[src/rtl/ms_timer.sv]
// Programmable countdown timer driven by microsecond/millisecond tick enables.
// Define MS_TIMER_PERIODIC_EN to build the auto-reload (periodic) mode.
module ms_timer #(
    parameter int CNT_DW = 16
) (
    input  logic              clk,
    input  logic              rst,
    input  logic              us_en,
    input  logic              ms_en,
    input  logic              start,
    input  logic              abort,
    input  logic              tick_sel,
    input  logic              periodic,
    input  logic [CNT_DW-1:0] load_val,
    output logic              busy,
    output logic              done,
    output logic [CNT_DW-1:0] remaining
);

    localparam logic [0:0]        ST_IDLE = 1'b0;
    localparam logic [0:0]        ST_RUN  = 1'b1;
    localparam logic [CNT_DW-1:0] CNT_ONE = {{(CNT_DW-1){1'b0}}, 1'b1};

    logic [0:0]        state;
    logic              tick_sel_q;
    logic [CNT_DW-1:0] load_q;
    logic              reload;
    logic              tick;

    // The tick source is frozen at start so a later change of tick_sel cannot
    // switch units mid-count.
    assign tick = tick_sel_q ? us_en : ms_en;
    assign busy = (state == ST_RUN);

`ifdef MS_TIMER_PERIODIC_EN
    logic periodic_q;

    always_ff @(posedge clk or posedge rst) begin
        if (rst) begin
            periodic_q <= 1'b0;
        end else if (!abort && start && (load_val != '0)) begin
            periodic_q <= periodic;
        end
    end

    assign reload = periodic_q;
`else
    logic [CNT_DW:0] unused_cfg;

    assign unused_cfg = {periodic, load_q};
    assign reload     = 1'b0;
`endif

    // NOTE: all state uses non-blocking assignments so every register samples
    // the pre-edge values of its peers, avoiding order-dependent simulation.
    always_ff @(posedge clk or posedge rst) begin
        if (rst) begin
            state      <= ST_IDLE;
            remaining  <= '0;
            done       <= 1'b0;
            tick_sel_q <= 1'b0;
            load_q     <= '0;
        end else begin
            done <= 1'b0;
            if (abort) begin
                state     <= ST_IDLE;
                remaining <= '0;
            end else if (start) begin
                if (load_val != '0) begin
                    tick_sel_q <= tick_sel;
                    load_q     <= load_val;
                    remaining  <= load_val;
                    state      <= ST_RUN;
                end else begin
                    remaining <= '0;
                    state     <= ST_IDLE;
                    done      <= 1'b1;
                end
            end else if ((state == ST_RUN) && tick) begin
                if (remaining == CNT_ONE) begin
                    done <= 1'b1;
                    if (reload) begin
                        remaining <= load_q;
                    end else begin
                        remaining <= '0;
                        state     <= ST_IDLE;
                    end
                end else if (remaining != '0) begin
                    remaining <= remaining - CNT_ONE;
                end
            end
        end
    end

endmodule

[config.mk]
export PLATFORM = asap7
export DESIGN_NAME = ms_timer
export DESIGN_NICKNAME = d
export VERILOG_FILES = /design/src/rtl/ms_timer.sv
export SDC_FILE = /design/constraint.sdc
export NUM_CORES = 1
export LEC_CHECK = 0
export BUFFER_PORTS_ARGS = -buffer_cell BUFx2_ASAP7_75t_R
export CORE_MARGIN = 2.5
export CORE_UTILIZATION = 58
export CORNER = TC
export CTS_BUF_LIST = BUFx16f_ASAP7_75t_R
export DETAILED_ROUTE_END_ITERATION = 12
export PLACE_DENSITY = 0.93
export SLEW_MARGIN = 30
export SYNTH_ARGS = -nofsm -noshare
export SYNTH_HDL_FRONTEND = slang
export SYNTH_SLANG_ARGS = --single-unit
[constraint.sdc]
# times in ps, capacitances in fF
create_clock -name clk -period 635 [get_ports clk]
set_input_delay 31.75 -clock clk [delete_from_list [all_inputs] [get_ports clk]]
set_output_delay 31.75 -clock clk [all_outputs]
set_load 5 [all_outputs]
[asap7_excerpts/config.mk]
# From asap7/config.mk (excerpt)
# The design's config.mk overrides what is set with ?=.
export DONT_USE_CELLS          = *x1p*_ASAP7* *xp*_ASAP7*
export DONT_USE_CELLS          += SDF* ICG*
export IO_PLACER_H             ?= M4
export IO_PLACER_V             ?= M5
export PLACE_DENSITY ?= 0.60
export MIN_ROUTING_LAYER       ?= M2
export MIN_CLK_ROUTING_LAYER   ?= M4
export MAX_ROUTING_LAYER       ?= M7
[asap7_excerpts/tech.lef]
# From asap7/lef/asap7_tech_1x_201209.lef (excerpt)
LAYER M1
  TYPE ROUTING ;
  DIRECTION VERTICAL ;
  PITCH 0.036 ;
  WIDTH 0.018 ;
END M1
LAYER M2
  TYPE ROUTING ;
  DIRECTION HORIZONTAL ;
  WIDTH 0.018 ;
  PITCH 0.045 0.036 ;
END M2
LAYER M3
  TYPE ROUTING ;
  DIRECTION VERTICAL ;
  PITCH 0.036 ;
  WIDTH 0.018 ;
END M3
LAYER M4
  TYPE ROUTING ;
  DIRECTION HORIZONTAL ;
  PITCH 0.048 ;
  WIDTH 0.024 ;
END M4
LAYER M5
  TYPE ROUTING ;
  DIRECTION VERTICAL ;
  PITCH 0.048 ;
  WIDTH 0.024 ;
END M5
LAYER M6
  TYPE ROUTING ;
  DIRECTION HORIZONTAL ;
  PITCH 0.064 ;
  WIDTH 0.032 ;
END M6
LAYER M7
  TYPE ROUTING ;
  DIRECTION VERTICAL ;
  PITCH 0.064 ;
  WIDTH 0.032 ;
  TYPE ROUTING ;
  DIRECTION VERTICAL ;
END M7
# From asap7/lef/asap7sc7p5t_28_R_1x_220121a.lef (excerpt)
SITE asap7sc7p5t
  CLASS CORE ;
  SIZE 0.054 BY 0.270 ;
END asap7sc7p5t
[asap7_excerpts/setRC.tcl]
# From asap7/setRC.tcl (excerpt)
# kohm/um and fF/um, for estimates until the routed wires are extracted.
set_layer_rc -layer M2 -resistance 4.62311E-02 -capacitance 1.84542E-01
set_layer_rc -layer M3 -resistance 3.63251E-02 -capacitance 1.53955E-01
set_layer_rc -layer M4 -resistance 2.03083E-02 -capacitance 1.89434E-01
set_layer_rc -layer M5 -resistance 1.93005E-02 -capacitance 1.71593E-01
set_layer_rc -layer M6 -resistance 1.18619E-02 -capacitance 1.76146E-01
set_layer_rc -layer M7 -resistance 1.25311E-02 -capacitance 1.47030E-01
set_wire_rc -signal -resistance 3.23151E-02 -capacitance 1.73323E-01
set_wire_rc -clock -resistance 5.13971E-02 -capacitance 1.44549E-01
[asap7_excerpts/cells.lib]
/* Parts of the Liberty data used for synthesis and timing (excerpt, values as in the source). It
   holds, for a selection of cell families, the type with the most instances after synthesis of the
   first run. It also covers part of the worst setup path after synthesis of the first run. Some of
   that path's arcs have their delay table, in full. The other tables are samples, cut to their
   first index points. Units and nominal conditions, the same in each file, are given once. Other
   cells, attributes and tables are omitted. */
/* asap7/lib/NLDM/asap7sc7p5t_AO_RVT_TT_nldm_211120.lib.gz */
library (asap7sc7p5t_AO_RVT_TT_nldm_211120) {
  delay_model : table_lookup;
  capacitive_load_unit (1,ff);
  leakage_power_unit : "1pW";
  time_unit : "1ps";
  voltage_unit : "1V";
  nom_temperature : 25;
  nom_voltage : 0.7;
  operating_conditions (PVT_0P7V_25C) {
    process : 1;
    temperature : 25;
    voltage : 0.7;
  }
  cell (AO21x1_ASAP7_75t_R) {
    area : 0.08748;
    leakage_power () {
      value : 121.333;
    }
    pin (Y) {
      direction : output;
      function : "(A1 * A2) + (B)";
    }
    pin (A1) {
      direction : input;
      capacitance : 0.556025;
    }
    pin (A2) {
      direction : input;
      capacitance : 0.57002;
    }
    pin (B) {
      direction : input;
      capacitance : 0.570737;
    }
  }
}
/* asap7/lib/NLDM/asap7sc7p5t_INVBUF_RVT_TT_nldm_220122.lib.gz */
library (asap7sc7p5t_INVBUF_RVT_TT_nldm_211120) {
  lu_table_template (delay_template_7x7_x1) {
    variable_1 : input_net_transition;
    variable_2 : total_output_net_capacitance;
  }
  cell (BUFx6f_ASAP7_75t_R) {
    area : 0.1458;
    pin (Y) {
      direction : output;
      function : "A";
      timing () {
        related_pin : "A";
        timing_sense : positive_unate;
        timing_type : combinational;
        cell_rise (delay_template_7x7_x1) {
          index_1 ("5, 10, 20, 40, 80, 160, 320");
          index_2 ("2.88, 5.76, 11.52, 23.04, 46.08, 92.16, 184.32");
          values ( \
            "14.6889, 17.1104, 21.3629, 29.3102, 44.8283, 75.684, 137.297", \
            "16.4199, 18.8364, 23.095, 31.0416, 46.5694, 77.4367, 139.047", \
            "19.7255, 22.1322, 26.3731, 34.3126, 49.7557, 80.5637, 142.182", \
            "24.7103, 27.1907, 31.4782, 39.4574, 54.9336, 85.8037, 147.427", \
            "31.5073, 34.1041, 38.4662, 46.4557, 61.9693, 92.7839, 154.335", \
            "40.4254, 43.3018, 47.886, 55.9021, 71.342, 102.21, 164.215", \
            "51.7087, 55.0676, 60.1395, 68.4044, 83.7605, 114.497, 176.085" \
          );
        }
      }
    }
    pin (A) {
      direction : input;
      capacitance : 1.20287;
    }
  }
  cell (INVx1_ASAP7_75t_R) {
    area : 0.04374;
    leakage_power () {
      value : 51.1588;
    }
    pin (Y) {
      direction : output;
      function : "!A";
    }
    pin (A) {
      direction : input;
      capacitance : 0.619928;
    }
  }
}
/* asap7/lib/NLDM/asap7sc7p5t_OA_RVT_TT_nldm_211120.lib.gz */
library (asap7sc7p5t_OA_RVT_TT_nldm_211120) {
  cell (OA21x2_ASAP7_75t_R) {
    area : 0.10206;
    leakage_power () {
      value : 177.822;
    }
    pin (Y) {
      direction : output;
      function : "(A1 * B) + (A2 * B)";
    }
    pin (A1) {
      direction : input;
      capacitance : 0.554684;
    }
    pin (A2) {
      direction : input;
      capacitance : 0.584891;
    }
    pin (B) {
      direction : input;
      capacitance : 0.572654;
    }
  }
}
/* asap7/lib/NLDM/asap7sc7p5t_SEQ_RVT_TT_nldm_220123.lib */
library (asap7sc7p5t_SEQ_RVT_TT_nldm_220123) {
  power_lut_template (passive_power_template_7x1) {
    variable_1 : input_transition_time;
  }
  cell (DFFASRHQNx1_ASAP7_75t_R) {
    area : 0.37908;
    leakage_power () {
      value : 288.555;
    }
    pin (QN) {
      direction : output;
      function : "IQN";
    }
    pin (CLK) {
      direction : input;
      capacitance : 0.462899;
      internal_power () {
        when : "(!D * !RESETN * !SETN * !QN)";
        rise_power (passive_power_template_7x1) {
          index_1 ("5, 10, 20");
          values ( \
            "0.267014, 0.264108, 0.259228" \
          );
        }
      }
    }
    pin (D) {
      direction : input;
      capacitance : 0.561679;
    }
    pin (RESETN) {
      direction : input;
      capacitance : 0.73979;
    }
    pin (SETN) {
      direction : input;
      capacitance : 1.07945;
    }
    ff (IQN,IQNN) {
      clear : "!SETN";
      clocked_on : "CLK";
      next_state : "!D";
      preset : "!RESETN";
    }
  }
}
/* asap7/lib/NLDM/asap7sc7p5t_SIMPLE_RVT_TT_nldm_211120.lib.gz */
library (asap7sc7p5t_SIMPLE_RVT_TT_nldm_211120) {
  lu_table_template (delay_template_7x7_x1) {
    variable_1 : input_net_transition;
    variable_2 : total_output_net_capacitance;
  }
  cell (AND2x2_ASAP7_75t_R) {
    area : 0.08748;
    pin (Y) {
      direction : output;
      function : "(A * B)";
      timing () {
        related_pin : "A";
        timing_sense : positive_unate;
        timing_type : combinational;
        cell_rise (delay_template_7x7_x1) {
          index_1 ("5, 10, 20, 40, 80, 160, 320");
          index_2 ("1.44, 2.88, 5.76, 11.52, 23.04, 46.08, 92.16");
          values ( \
            "19.6216, 23.2398, 29.5261, 41.2692, 64.2117, 109.877, 201.055", \
            "20.8447, 24.452, 30.7625, 42.4974, 65.4453, 111.108, 202.296", \
            "23.1758, 26.7769, 33.0713, 44.8158, 67.7661, 113.436, 204.627", \
            "27.0086, 30.6699, 37.0588, 48.8393, 71.7961, 117.465, 208.665", \
            "32.5151, 36.3332, 42.7729, 54.6231, 77.6868, 123.309, 214.527", \
            "39.8193, 43.8073, 50.371, 62.3047, 85.3801, 131.204, 222.435", \
            "48.5292, 52.9211, 59.8554, 71.9447, 95.0165, 140.764, 232.079" \
          );
        }
      }
    }
    pin (A) {
      direction : input;
      capacitance : 0.483326;
    }
    pin (B) {
      direction : input;
      capacitance : 0.526322;
    }
  }
  cell (AND3x1_ASAP7_75t_R) {
    area : 0.08748;
    leakage_power () {
      value : 100.76;
    }
    pin (Y) {
      direction : output;
      function : "(A * B * C)";
    }
    pin (A) {
      direction : input;
      capacitance : 0.589755;
    }
    pin (B) {
      direction : input;
      capacitance : 0.553015;
    }
    pin (C) {
      direction : input;
      capacitance : 0.55229;
    }
  }
}
# Yosys cells after proc, flatten, opt, wreduce, memory -nomap -nowiden
# Index checks and enable logic that the tools add are counted.
# Widths: inputs -> output; s select.
# totals
mem_count	0
rom_bits	0
ram_bits	0
ff_bits	19
latch_bits	0
inputBits	24
# op_classes
n_reduce_logical	9
n_bitwise	1
magnitude_cmp	0
n_div	0
addsub	1
eq_ne	1
n_mul	0
muxes	17
n_shift	0
# op_table
cell	n
$mux 16	6
$reduce_bool 16->1	2
$eq 16x1->1 const B	1
$sub 16x1->16 const B	1
$mux 1	11
$reduce_bool 3->1	2
$reduce_and 2->1	2
$reduce_bool 4->1	1
$reduce_and 3->1	1
$logic_and 1x1->1	1
$not 1->1	1

# Depth between registers and ports, before layout
# Gate-level depths: netlist of the first run.
# logic_depth
depth_word	6
mapped_depth	7
mapped_depth_nobuf	5

# Least setup slack after synthesis of the first run
# OpenSTA, ideal clock, no wires.
# synth_path
path_type	reg-to-reg
start	reg remaining[1]
end	reg remaining[11]
setup_slack_ps	343.7
setup_time_ps	27.1
n_path_buf	2
arrival_time_ps	264.2
stages_incl_launch_ff	8
required_time_ps	607.9
path_cell_list	DFFASRHQNx1 AND4x1 BUFx6f AND2x2 AOI211x1 BUFx6f AO21x1 OAI22x1
# synth_via
elab_chain_len	6
# synth_rtl
element	line	text
start: declaration	17	output logic [CNT_DW-1:0] remaining
start signal: assignment	72	remaining <= load_val;
start signal: assignment	83	remaining <= load_q;
start signal: assignment	89	remaining <= remaining - CNT_ONE;
$sub 16x1->16	89	
$mux 16	88	end else if (remaining != '0) begin
$mux 16	80	if (remaining == CNT_ONE) begin
$mux 16	79	end else if ((state == ST_RUN) && tick) begin
$mux 16	68	end else if (start) begin
$mux 16	65	if (abort) begin
# Several ways; a longest one is shown, not always the timed one. The select of a mux whose other input is x is not followed.
# A chain may end at the register's enable or synchronous reset.

# Worst setup path after layout of the first run
# Ends and elaborated chain as after synthesis.

# Use of the excerpt's cells after synthesis of the first run
# synth_cells_by_type
cell_type	n	area_um2
INVx1	22	0.962
DFFASRHQNx1	19	7.203
AND3x1	16	1.400
AO21x1	11	0.962
AND2x2	9	0.787
OA21x2	6	0.612
BUFx6f	2	0.292
other types (25)	71	8.209
all cells	156	20.427

# Worst setup path after synthesis of the first run, arc by arc
# OpenSTA, ideal clock, no wires.
# synth_launch
path_type	reg-to-reg
launch_clock_arrival_ps	0.0
# synth_path_arcs
cell_type	arc	edges	in_slew_ps	fanout	output_load_fF	arc_delay_ps
DFFASRHQNx1	CLK to QN	rise to rise	0.0	6	4.39	70.7
AND4x1	B to Y	rise to rise	51.9	1	1.20	40.4
BUFx6f	A to Y	rise to rise	19.6	10	6.45	22.5
AND2x2	A to Y	rise to rise	13.9	6	4.39	28.7
AOI211x1	A1 to Y	rise to fall	24.6	4	2.85	31.5
BUFx6f	A to Y	fall to fall	47.4	10	8.48	33.0
AO21x1	A1 to Y	fall to fall	15.6	1	0.98	24.1
OAI22x1	B1 to Y	fall to rise	12.1	1	0.56	13.4
# synth_capture
arrival_time_ps	264.2
required_time_ps	607.9
setup_slack_ps	343.7

==> results of run 1 <==
## state kept, by name, indices dropped and copies added, names as in the netlist
register	flops
remaining	16
busy	1
done	1
tick_sel_q	1
## worst max-delay path, stage by stage, from the launching register on
cell	delay, ps
DFFASRHQNx1	77
AND4x1	71
AND2x2	41
AOI211x1	87
AO21x1	52
OAI22x1	16
## metal layers
layer	share of wire, %	wire [um]	global-route usage [%]	vias to the layer above
M1	-	-	-	661
M2	31	166	10.8	964
M3	48	258	10.2	185
M4	15	79	2.34	26
M5	6.3	34	2.32	0
M6	0	0	0	0
M7	0	0	0	-
## cell usage after synthesis (all sizes together), types with 4 or more instances
master	instances	area, um^2
BUF	8	0.729
OR3	4	0.350
AND4	10	1.04
INV	22	0.962
DFFASRHQN	19	7.20
OAI22	4	0.583
AO21	11	0.962
OA21	6	0.612
AOI21	7	0.816
NAND2	5	0.437
AND2	9	0.787
AO32	8	0.933
OAI21	4	0.467
AND3	16	1.40
## path summary, 6_finish.rpt
check                                          start                         to  slack [ps]
max in group asynchronous                        rst   remaining[5]$_DFFE_PP0P_         571
hold reg to reg            remaining[10]$_DFFE_PP0P_  remaining[10]$_DFFE_PP0P_          66
min in group asynchronous                        rst   remaining[9]$_DFFE_PP0P_          34
setup / recovery            remaining[1]$_DFFE_PP0P_  remaining[11]$_DFFE_PP0P_         267
hold / removal                          load_val[11]  remaining[11]$_DFFE_PP0P_          20
setup reg to reg            remaining[1]$_DFFE_PP0P_  remaining[11]$_DFFE_PP0P_         267
## report_power, final
part / internal, uW / leakage (uW) / total [uW] / switching, uW
clock: 33.0 / 0.00156 / 46.4 / 13.4
sequential: 29.3 / 0.00300 / 34.4 / 5.05
combinational: 20.1 / 0.0128 / 46.7 / 26.6
## logic make-up after synthesis
group	synth area share [%]
simple gates	26.6
compound gates	27.3
xor+xnor	2.36
flops	35.3
other cells	0.214
buf+inv	8.28
## layout make-up
cell class              count  area [um^2]
clock buffers               3        0.962
clock inverters             1       0.0437
fillers                   170         7.74
inverters                  22        0.962
multi-input cells         106         11.5
flip-flops and latches     19         7.20
well taps                  42         1.22
tie cells                  19        0.831
repair buffers             40         2.92
## per-stage QoR
stage / hold slack [ps] / setup slack, ps / instance area, um^2
6_report: 20.1 / 267 / 25.6
5_1_grt: 20.6 / 257 / 25.6
4_1_cts: 19.9 / 270 / 25.6
3_5_place_dp: 59.0 / 270 / 24.6
3_3_place_gp: 57.6 / 272 / 24.6
2_1_floorplan: 36.2 / 344 / 21.2
==> flow_summary.json, run 1 <==
{
  "status": "finished clean",
  "post_drt_wl_per_cell_um": 2.13,
  "portBuffers": 40,
  "nNetsFinal": 235,
  "path_clk_slew_ps": 10,
  "core_um2": 33.4,
  "maxSlewHeadroom_pct": 45.4,
  "post-cts-setup-buffers": 0,
  "ctsResizeCount": 0,
  "hold_class": "in2reg",
  "initial_core_util_pct": 61.2,
  "via_per_inst": 7.29,
  "drt_iter0_markers": 78,
  "fin_crit_sh_pct": 58.0,
  "holdBufCountCts": 0,
  "reg2reg_depth": 5,
  "synth_cells": 156,
  "clock_sinks": 19,
  "hold_depth": 3,
  "final_layout_size_suffix_gt1_share_pct": 32.4,
  "post-route-min-period_ps": 368,
  "crit_required_ps": 649,
  "syn_to_final_growth_pct": 25.5,
  "post-route-drc-count": 0,
  "drtPass1Iterations": 2,
  "numCtsBuffers": 3,
  "grt_max_degree": 23,
  "p_leak_uw": 0.0173,
  "num_rows": 21,
  "ys_ff_latch": 19,
  "n_antenna_cell": 0,
  "start_kind": "flip-flop",
  "grt_pass1_wl_um": 821,
  "cts_root_buf": "BUFx16f",
  "clkLatencyLatePin_ps": 36,
  "wirelength_um": 538,
  "rsz0062_at_grt": "false",
  "final_common_cell": "BUFx2",
  "arrival_ps": 382,
  "ios": 42,
  "mostFrequentLayoutCells": "BUFx2 (40), INVx1 (23), DFFASRHQNx1 (19), TIEHIx1 (19), AND3x1 (16)",
  "place.gp.congestion": 0.482,
  "synthesis.area_um2": 20.4,
  "end_kind": "flip-flop",
  "hpwl_um": 420,
  "synth_seq_area_share_pct": 35.3,
  "overflow": 0,
  "fin_cells": 252,
  "synth_flop_cell": "DFFASRHQNx1",
  "cts_tree": "done",
  "groute.usage.overall_pct": 5.24,
  "synthDistinctLibCells": 32,
  "setup_viol": 0,
  "die_width_um": 10.9,
  "syn-mean-instance-area_um2": 0.131,
  "cap_violations": 0,
  "hold_viol": 0,
  "fin_util_pct": 76.8,
  "vdd_drop_max_mv": 4.32,
  "die_h_um": 10.9,
  "critPathMaxFanout": 13,
  "vias": 1836,
  "final_max_slew_viol_count": 0,
  "path_class": "reg2reg",
  "dp.cells": 248,
  "tns_ps": 0,
  "cts_buffer_depth": 2,
  "yosysWarnings": 1,
  "worst_pin_slew_ps": 175,
  "detail-route-antenna-nets": 0,
  "synthArstFlopShare_pct": 100,
  "dieArea_um2": 120,
  "clock_skew_ps": 1.35,
  "total_power_uw": 127,
  "htree_levels": 1,
  "max_freq_mhz": 2710,
  "power_density_nw_per_um2": 4970,
  "first_global_vias": 1632
}
Note: power is estimated with default switching activity, not from simulation.
==> inputs of run 2 (changes only) <==
--- a/config.mk
+++ b/config.mk
@@ -5,13 +5,14 @@
 export SDC_FILE = /design/constraint.sdc
 export NUM_CORES = 1
 export LEC_CHECK = 0
+export ABC_AREA = 1
 export BUFFER_PORTS_ARGS = -buffer_cell BUFx2_ASAP7_75t_R
 export CORE_MARGIN = 2.5
-export CORE_UTILIZATION = 58
+export CORE_UTILIZATION = 50
 export CORNER = TC
 export CTS_BUF_LIST = BUFx16f_ASAP7_75t_R
 export DETAILED_ROUTE_END_ITERATION = 12
-export PLACE_DENSITY = 0.93
+export PLACE_DENSITY = 0.84
 export SLEW_MARGIN = 30
 export SYNTH_ARGS = -nofsm -noshare
 export SYNTH_HDL_FRONTEND = slang
==> constraint.sdc (replaced) <==
# times in ps, capacitances in fF
create_clock -name clk -period 310 [get_ports clk]
set_input_delay 15.5 -clock clk [delete_from_list [all_inputs] [get_ports clk]]
set_output_delay 15.5 -clock clk [all_outputs]
set_load 5 [all_outputs]
==> run 2 against run 1 <==
- utilization decreased by 10 points
- sequential power grew 100%
- register-to-register slack worse by 250 ps
- cell area is 22% higher
- total power increased by 140%
- clock-buffer cell count did not move
- sequential share of layout area decreased by 5.2 points
- critical path depth is 3 higher
- hold slack worse by 14 ps
- wire length grew 7.2%
- critical path type unchanged
- critical endpoint is now remaining[3]$_DFFE_PP0P_
- highest routed layer unchanged
==> flow_summary.json, run 2 <==
{
  "whs_ps": 6.58,
  "synth_compound_area_share_pct": 22.3,
  "min_to": "tick_sel_q$_DFFE_PP0P_",
  "fill_cells": 278,
  "detail-route-antenna-nets": 0,
  "yosysWarnings": 1,
  "power_density_nw_per_um2": 9630,
  "numCtsBuffers": 3,
  "vias": 1965,
  "seqCellArea_um2": 7.20,
  "overflow": 0,
  "clkLatencyLatePin_ps": 36,
  "via_per_inst": 5.99,
  "wirelength_um": 577,
  "groute.usage.overall_pct": 4.79,
  "cts_buffer_depth": 2,
  "cts_root_buf": "BUFx16f",
  "fin_crit_sh_pct": 93.6,
  "ios": 42,
  "post-route-drc-count": 0,
  "reg2reg_depth": 8,
  "total_power_uw": 302,
  "hpwl_um": 469,
  "final_common_cell": "NAND2x1",
  "hold_depth": 3,
  "synth_seq_area_share_pct": 28.9,
  "pre_cts_ws_ps": 18.0,
  "arrival_ps": 307,
  "crit_required_ps": 327,
  "dieArea_um2": 145,
  "cap_violations": 0,
  "reg2reg_to": "remaining[3]$_DFFE_PP0P_",
  "final_layout_size_suffix_gt1_share_pct": 28.4,
  "num_rows": 25,
  "end_kind": "flip-flop",
  "n_antenna_cell": 0,
  "die_width_um": 12.1,
  "critPathMaxFanout": 8,
  "worst_pin_slew_ps": 173,
  "start_kind": "flip-flop",
  "synth-simple-area-share_pct": 39.7,
  "rsz0062_at_grt": "false",
  "first_global_vias": 1902,
  "setup_viol": 0,
  "synth_cells": 212,
  "synthesis.area_um2": 24.9,
  "hold_viol": 0,
  "synth_fa_ha_area_share_pct": 0,
  "clock_skew_ps": 1.69,
  "setup_ws_ps": 19.9,
  "timing.rr.start": "remaining[8]$_DFFE_PP0P_",
  "fin_util_pct": 66.8,
  "syn-mean-instance-area_um2": 0.117,
  "synth_area_leaders": "DFFASRHQNx1 (29%), NAND2x1 (17%), OAI21x1 (13%), NOR2x1 (9.1%), INVx1 (4.6%)",
  "status": "finished clean",
  "synth_top_area_share_pct": 28.9,
  "ys_ff_latch": 19,
  "synth_comb_area_leader": "simple AND/OR/NAND/NOR gates",
  "grt_max_degree": 20,
  "multi_input_area_um2": 15.8,
  "die_h_um": 12.1,
  "htree_levels": 1,
  "synth_flop_cell": "DFFASRHQNx1",
  "reg2reg_slack_ps": 20,
  "path_class": "reg2reg",
  "grt_pass1_wl_um": 914,
  "synthArstFlopShare_pct": 100,
  "nNetsFinal": 303,
  "mostFrequentLayoutCells": "NAND2x1 (49), BUFx2 (41), OAI21x1 (28)",
  "synth_xor_area_share_pct": 1.29,
  "core_um2": 47.0,
  "p_leak_uw": 0.0221,
  "place.gp.congestion": 0.520,
  "hold_class": "in2reg",
  "initial_core_util_pct": 52.9,
  "maxSlewHeadroom_pct": 46.0,
  "post-route-min-period_ps": 290,
  "cts_tree": "done",
  "drtPass1Iterations": 2,
  "vdd_drop_max_mv": 3.07,
  "yosysMostFrequentCell": "NAND2x1",
  "max_freq_mhz": 3450,
  "synthDistinctLibCells": 28,
  "drt_iter0_markers": 17,
  "synthTopCellsByCount": "NAND2x1 (49), OAI21x1 (28), INVx1 (26), NOR2x1 (26), DFFASRHQNx1 (19)",
  "post_drt_wl_per_cell_um": 1.76,
  "post-cts-setup-buffers": 0,
  "top_register": "remaining",
  "largest_reg_flops": 16,
  "syn_to_final_growth_pct": 26.1,
  "hold_start": "tick_sel",
  "yosysTopAreaCell": "DFFASRHQNx1",
  "clock_sinks": 19,
  "tns_ps": 0,
  "path_clk_slew_ps": 10,
  "portBuffers": 40,
  "final_max_slew_viol_count": 0
}
## run 2: where the power goes
group / internal (uW) / switching [uW] / leakage [uW]
Sequential: 60.3 / 8.59 / 0.00297
Clock: 67.6 / 29.1 / 0.00156
Combinational: 48.8 / 87.8 / 0.0176
Total: 177 / 125 / 0.0221
## run 2: timing repair
action,4_1_cts,5_1_grt
hold buffers,1,0
hold endpoints to repair,1,0
resized for setup,0,0
## run 2: worst max-delay path: stages, from the launching register on
cell         delay (ps)
DFFASRHQNx1          72
NAND2x2              32
NOR2x1               30
NAND2x1              22
OAI21x1              19
AOI21x1              31
BUFx6f               31
INVx6                13
OAI21x1              15
## run 2: cell families after synthesis
| group | count (synthesis) |
|---|---|
| simple gates | 106 |
| compound gates | 50 |
| buf+inv | 34 |
| flops | 19 |
| xor+xnor | 2 |
| other cells | 1 |
## run 2: stage by stage
step                instances  instance area (um^2)
floorplan                 230                  25.7
global placement          323                  30.3
detailed placement        323                  30.3
CTS                       328                  31.4
global route              328                  31.4
finish                    328                  31.4
## run 2: cell type report
cell class	instances	share of cell area [%]
inverters	29	4.41
flip-flops and latches	19	22.9
clock inverters	1	0.139
multi-input cells	158	50.2
tie cells	19	2.65
well taps	50	4.64
clock buffers	3	3.07
repair buffers	49	11.9
## run 2: worst max-delay path by stage
stage | slack, ps | start | cells past startpoint | endpoint
5_1_grt | 12 | remaining[8]$_DFFE_PP0P_ | 8 | remaining[11]$_DFFE_PP0P_
3_3_place_gp | 22 | remaining[8]$_DFFE_PP0P_ | 8 | remaining[5]$_DFFE_PP0P_
4_1_cts | 22 | remaining[8]$_DFFE_PP0P_ | 8 | remaining[3]$_DFFE_PP0P_
6_report | 20 | remaining[8]$_DFFE_PP0P_ | 8 | remaining[3]$_DFFE_PP0P_
2_1_floorplan | 13 | remaining[0]$_DFFE_PP0P_ | 7 | remaining[10]$_DFFE_PP0P_
3_5_place_dp | 18 | remaining[8]$_DFFE_PP0P_ | 8 | remaining[3]$_DFFE_PP0P_
## run 2: per-layer routing
metal	global-route usage, %	vias up	wire, um
M1	-	778	-
M2	9.67	1040	205
M3	9.25	127	263
M4	2.65	20	78
M5	1.79	0	29
M6	0	0	0
M7	0	-	0
==> inputs of run 3 (changes only) <==
--- a/config.mk
+++ b/config.mk
@@ -8,11 +8,12 @@
 export ABC_AREA = 1
 export BUFFER_PORTS_ARGS = -buffer_cell BUFx2_ASAP7_75t_R
 export CORE_MARGIN = 2.5
-export CORE_UTILIZATION = 50
+export CORE_UTILIZATION = 55
 export CORNER = TC
 export CTS_BUF_LIST = BUFx16f_ASAP7_75t_R
 export DETAILED_ROUTE_END_ITERATION = 12
-export PLACE_DENSITY = 0.84
+export PLACE_DENSITY = 0.87
+export SETUP_SLACK_MARGIN = 20.0
 export SLEW_MARGIN = 30
 export SYNTH_ARGS = -nofsm -noshare
 export SYNTH_HDL_FRONTEND = slang
==> constraint.sdc (replaced) <==
# times in ps, capacitances in fF
create_clock -name clk -period 320 [get_ports clk]
set_input_delay 16 -clock clk [delete_from_list [all_inputs] [get_ports clk]]
set_output_delay 16 -clock clk [all_outputs]
set_load 5 [all_outputs]
==> run 3 against run 2 <==
- clock power decreased by 3.6%
- clock skew increased by 0.40 ps
- non-clock buffer count increased by 1
- global-route usage increased by 0.17 points
- die area decreased by 5.4%
==> flow_summary.json, run 3 (synthesis gave the netlist of run 2 again) <==
{
  "hpwl_um": 456,
  "grt_use_m2_pct": 10.1,
  "ios": 42,
  "place.gp.congestion": 0.507,
  "seqPwrFrac_pct": 22.9,
  "n_antenna_cell": 0,
  "num_rows": 24,
  "final_layout_size_suffix_gt1_share_pct": 28.7,
  "power.share.clock_pct": 32.0,
  "crit_family": "simple AND/OR/NAND/NOR gates",
  "p_comb_share_pct": 45.2,
  "grt_pass1_wl_um": 897,
  "grt_use_m4_pct": 2.72,
  "core_um2": 43.0,
  "hold_class": "in2reg",
  "seqCellArea_um2": 7.20,
  "nNetsFinal": 304,
  "start_kind": "flip-flop",
  "max_freq_mhz": 3460,
  "vias": 1975,
  "drtPass1Iterations": 2,
  "syn_to_final_growth_pct": 26.2,
  "p_leak_uw": 0.0223,
  "tns_ps": 0,
  "rsz0062_at_grt": "false",
  "p_int_uw": 171,
  "crit_path_frequent_cell": "OAI21x1",
  "whs_ps": 6.01,
  "final_max_slew_viol_count": 0,
  "clock_skew_ps": 2.09,
  "die_h_um": 11.7,
  "ctsResizeCount": 0,
  "clock_sinks": 19,
  "total_power_uw": 292,
  "cts_buffer_depth": 2,
  "post-route-cell-area_um2": 31.4,
  "initial_core_util_pct": 57.8,
  "cts_root_buf": "BUFx16f",
  "setup_viol": 0,
  "cts_tree": "done",
  "power_density_nw_per_um2": 9280,
  "p_sw_share_pct": 41.2,
  "portBuffers": 40,
  "top_register": "remaining",
  "htree_levels": 1,
  "final_common_cell": "NAND2x1",
  "critPathMaxFanout": 8,
  "largest_reg_flops": 16,
  "busiest_layer": "M2",
  "cap_violations": 0,
  "status": "finished clean",
  "overflow": 0,
  "dieArea_um2": 137,
  "path_class": "reg2reg",
  "groute.usage.overall_pct": 4.96,
  "critPathBufInv": 2,
  "grt_max_degree": 20,
  "multi_input_area_um2": 15.8,
  "place_area_um2": 30.3,
  "post-route-drc-count": 0,
  "vdd_drop_max_mv": 3.24,
  "clkLatencyLatePin_ps": 37,
  "arrival_ps": 307,
  "first_global_vias": 1865,
  "post-route-min-period_ps": 289,
  "end_kind": "flip-flop",
  "fin_util_pct": 73.0,
  "slowest_stage": "DFFASRHQNx1",
  "critical_path.cell_chain": "NAND2x1 -> NOR2x2 -> NAND2x2 -> OAI21x1 -> AOI21x1 -> BUFx6f -> INVx6 -> OAI21x1",
  "via_per_inst": 6.04,
  "fin_crit_sh_pct": 90.2,
  "critPathMaxStageDelay_ps": 71,
  "switchingPower_uw": 120,
  "maxSlewHeadroom_pct": 48.8,
  "worst_pin_slew_ps": 164,
  "hold_viol": 0,
  "wirelength_um": 551,
  "path_clk_slew_ps": 11,
  "fill_cells": 242,
  "die_width_um": 11.7,
  "detail-route-antenna-nets": 0,
  "drt_iter0_markers": 24,
  "numCtsBuffers": 3,
  "post_drt_wl_per_cell_um": 1.69,
  "mostFrequentLayoutCells": "NAND2x1 (49), BUFx2 (41), OAI21x1 (28)",
  "m3_usage_pct": 9.63,
  "crit_required_ps": 338
}
[run 3: path summary, 6_finish.rpt]
check	slack (ps)	cells past startpoint	to	start
setup / recovery	31	8	remaining[7]$_DFFE_PP0P_	remaining[3]$_DFFE_PP0P_
hold / removal	6	3	tick_sel_q$_DFFE_PP0P_	tick_sel
setup reg to reg	31	8	remaining[7]$_DFFE_PP0P_	remaining[3]$_DFFE_PP0P_
hold reg to reg	75	3	busy$_DFFE_PP0P_	busy$_DFFE_PP0P_
max in group asynchronous	273	2	remaining[13]$_DFFE_PP0P_	rst
min in group asynchronous	18	2	done$_DFF_PP0_	rst
[run 3: cell type report]
| type | count | area share, % |
|---|---|---|
| flip-flops and latches | 19 | 22.9 |
| clock buffers | 3 | 3.06 |
| repair buffers | 50 | 12.2 |
| tie cells | 19 | 2.65 |
| inverters | 29 | 4.41 |
| clock inverters | 1 | 0.139 |
| multi-input cells | 158 | 50.2 |
| well taps | 48 | 4.45 |
[run 3: layer usage]
metal  vias up  routed length, um
M6           0                  0
M5           0                 29
M4          25                 75
M3         122                249
M1         780                  -
M7           -                  0
M2        1048                196
[run 3: power by group through the flow]
| stage | registers, uW | logic [uW] | clock network, uW |
|---|---|---|---|
| floorplan | 68.4 | 104 | 0 |
| global placement | 67.3 | 130 | 0 |
| detailed placement | 67.6 | 131 | 0 |
| CTS | 66.8 | 132 | 94.3 |
| global route | 67.3 | 138 | 95.6 |
| finish | 66.8 | 132 | 93.2 |
[run 3: through the flow]
stage / setup WS, ps / instances
final: 31.4 / 327
after global routing: 22.8 / 327
after floorplan: 23.1 / 230
after detailed placement: 27.7 / 321
after CTS: 30.7 / 326
after global placement: 32.4 / 321
[run 3: repair_timing]
item                                   CTS  global route
endpoints found under the hold margin    1             0
setup buffers                            0             1
setup endpoints to repair                0             3
hold buffers                             1             0
[run 3: worst reg2reg max path, delay by kind of cell (launching register included)]
| family | cells | stage delay (ps) |
|---|---|---|
| buffers and inverters | 2 | 46 |
| AO/OA/AOI/OAI | 3 | 69 |
| flip-flops | 1 | 71 |
| AND/OR/NAND/NOR | 3 | 84 |
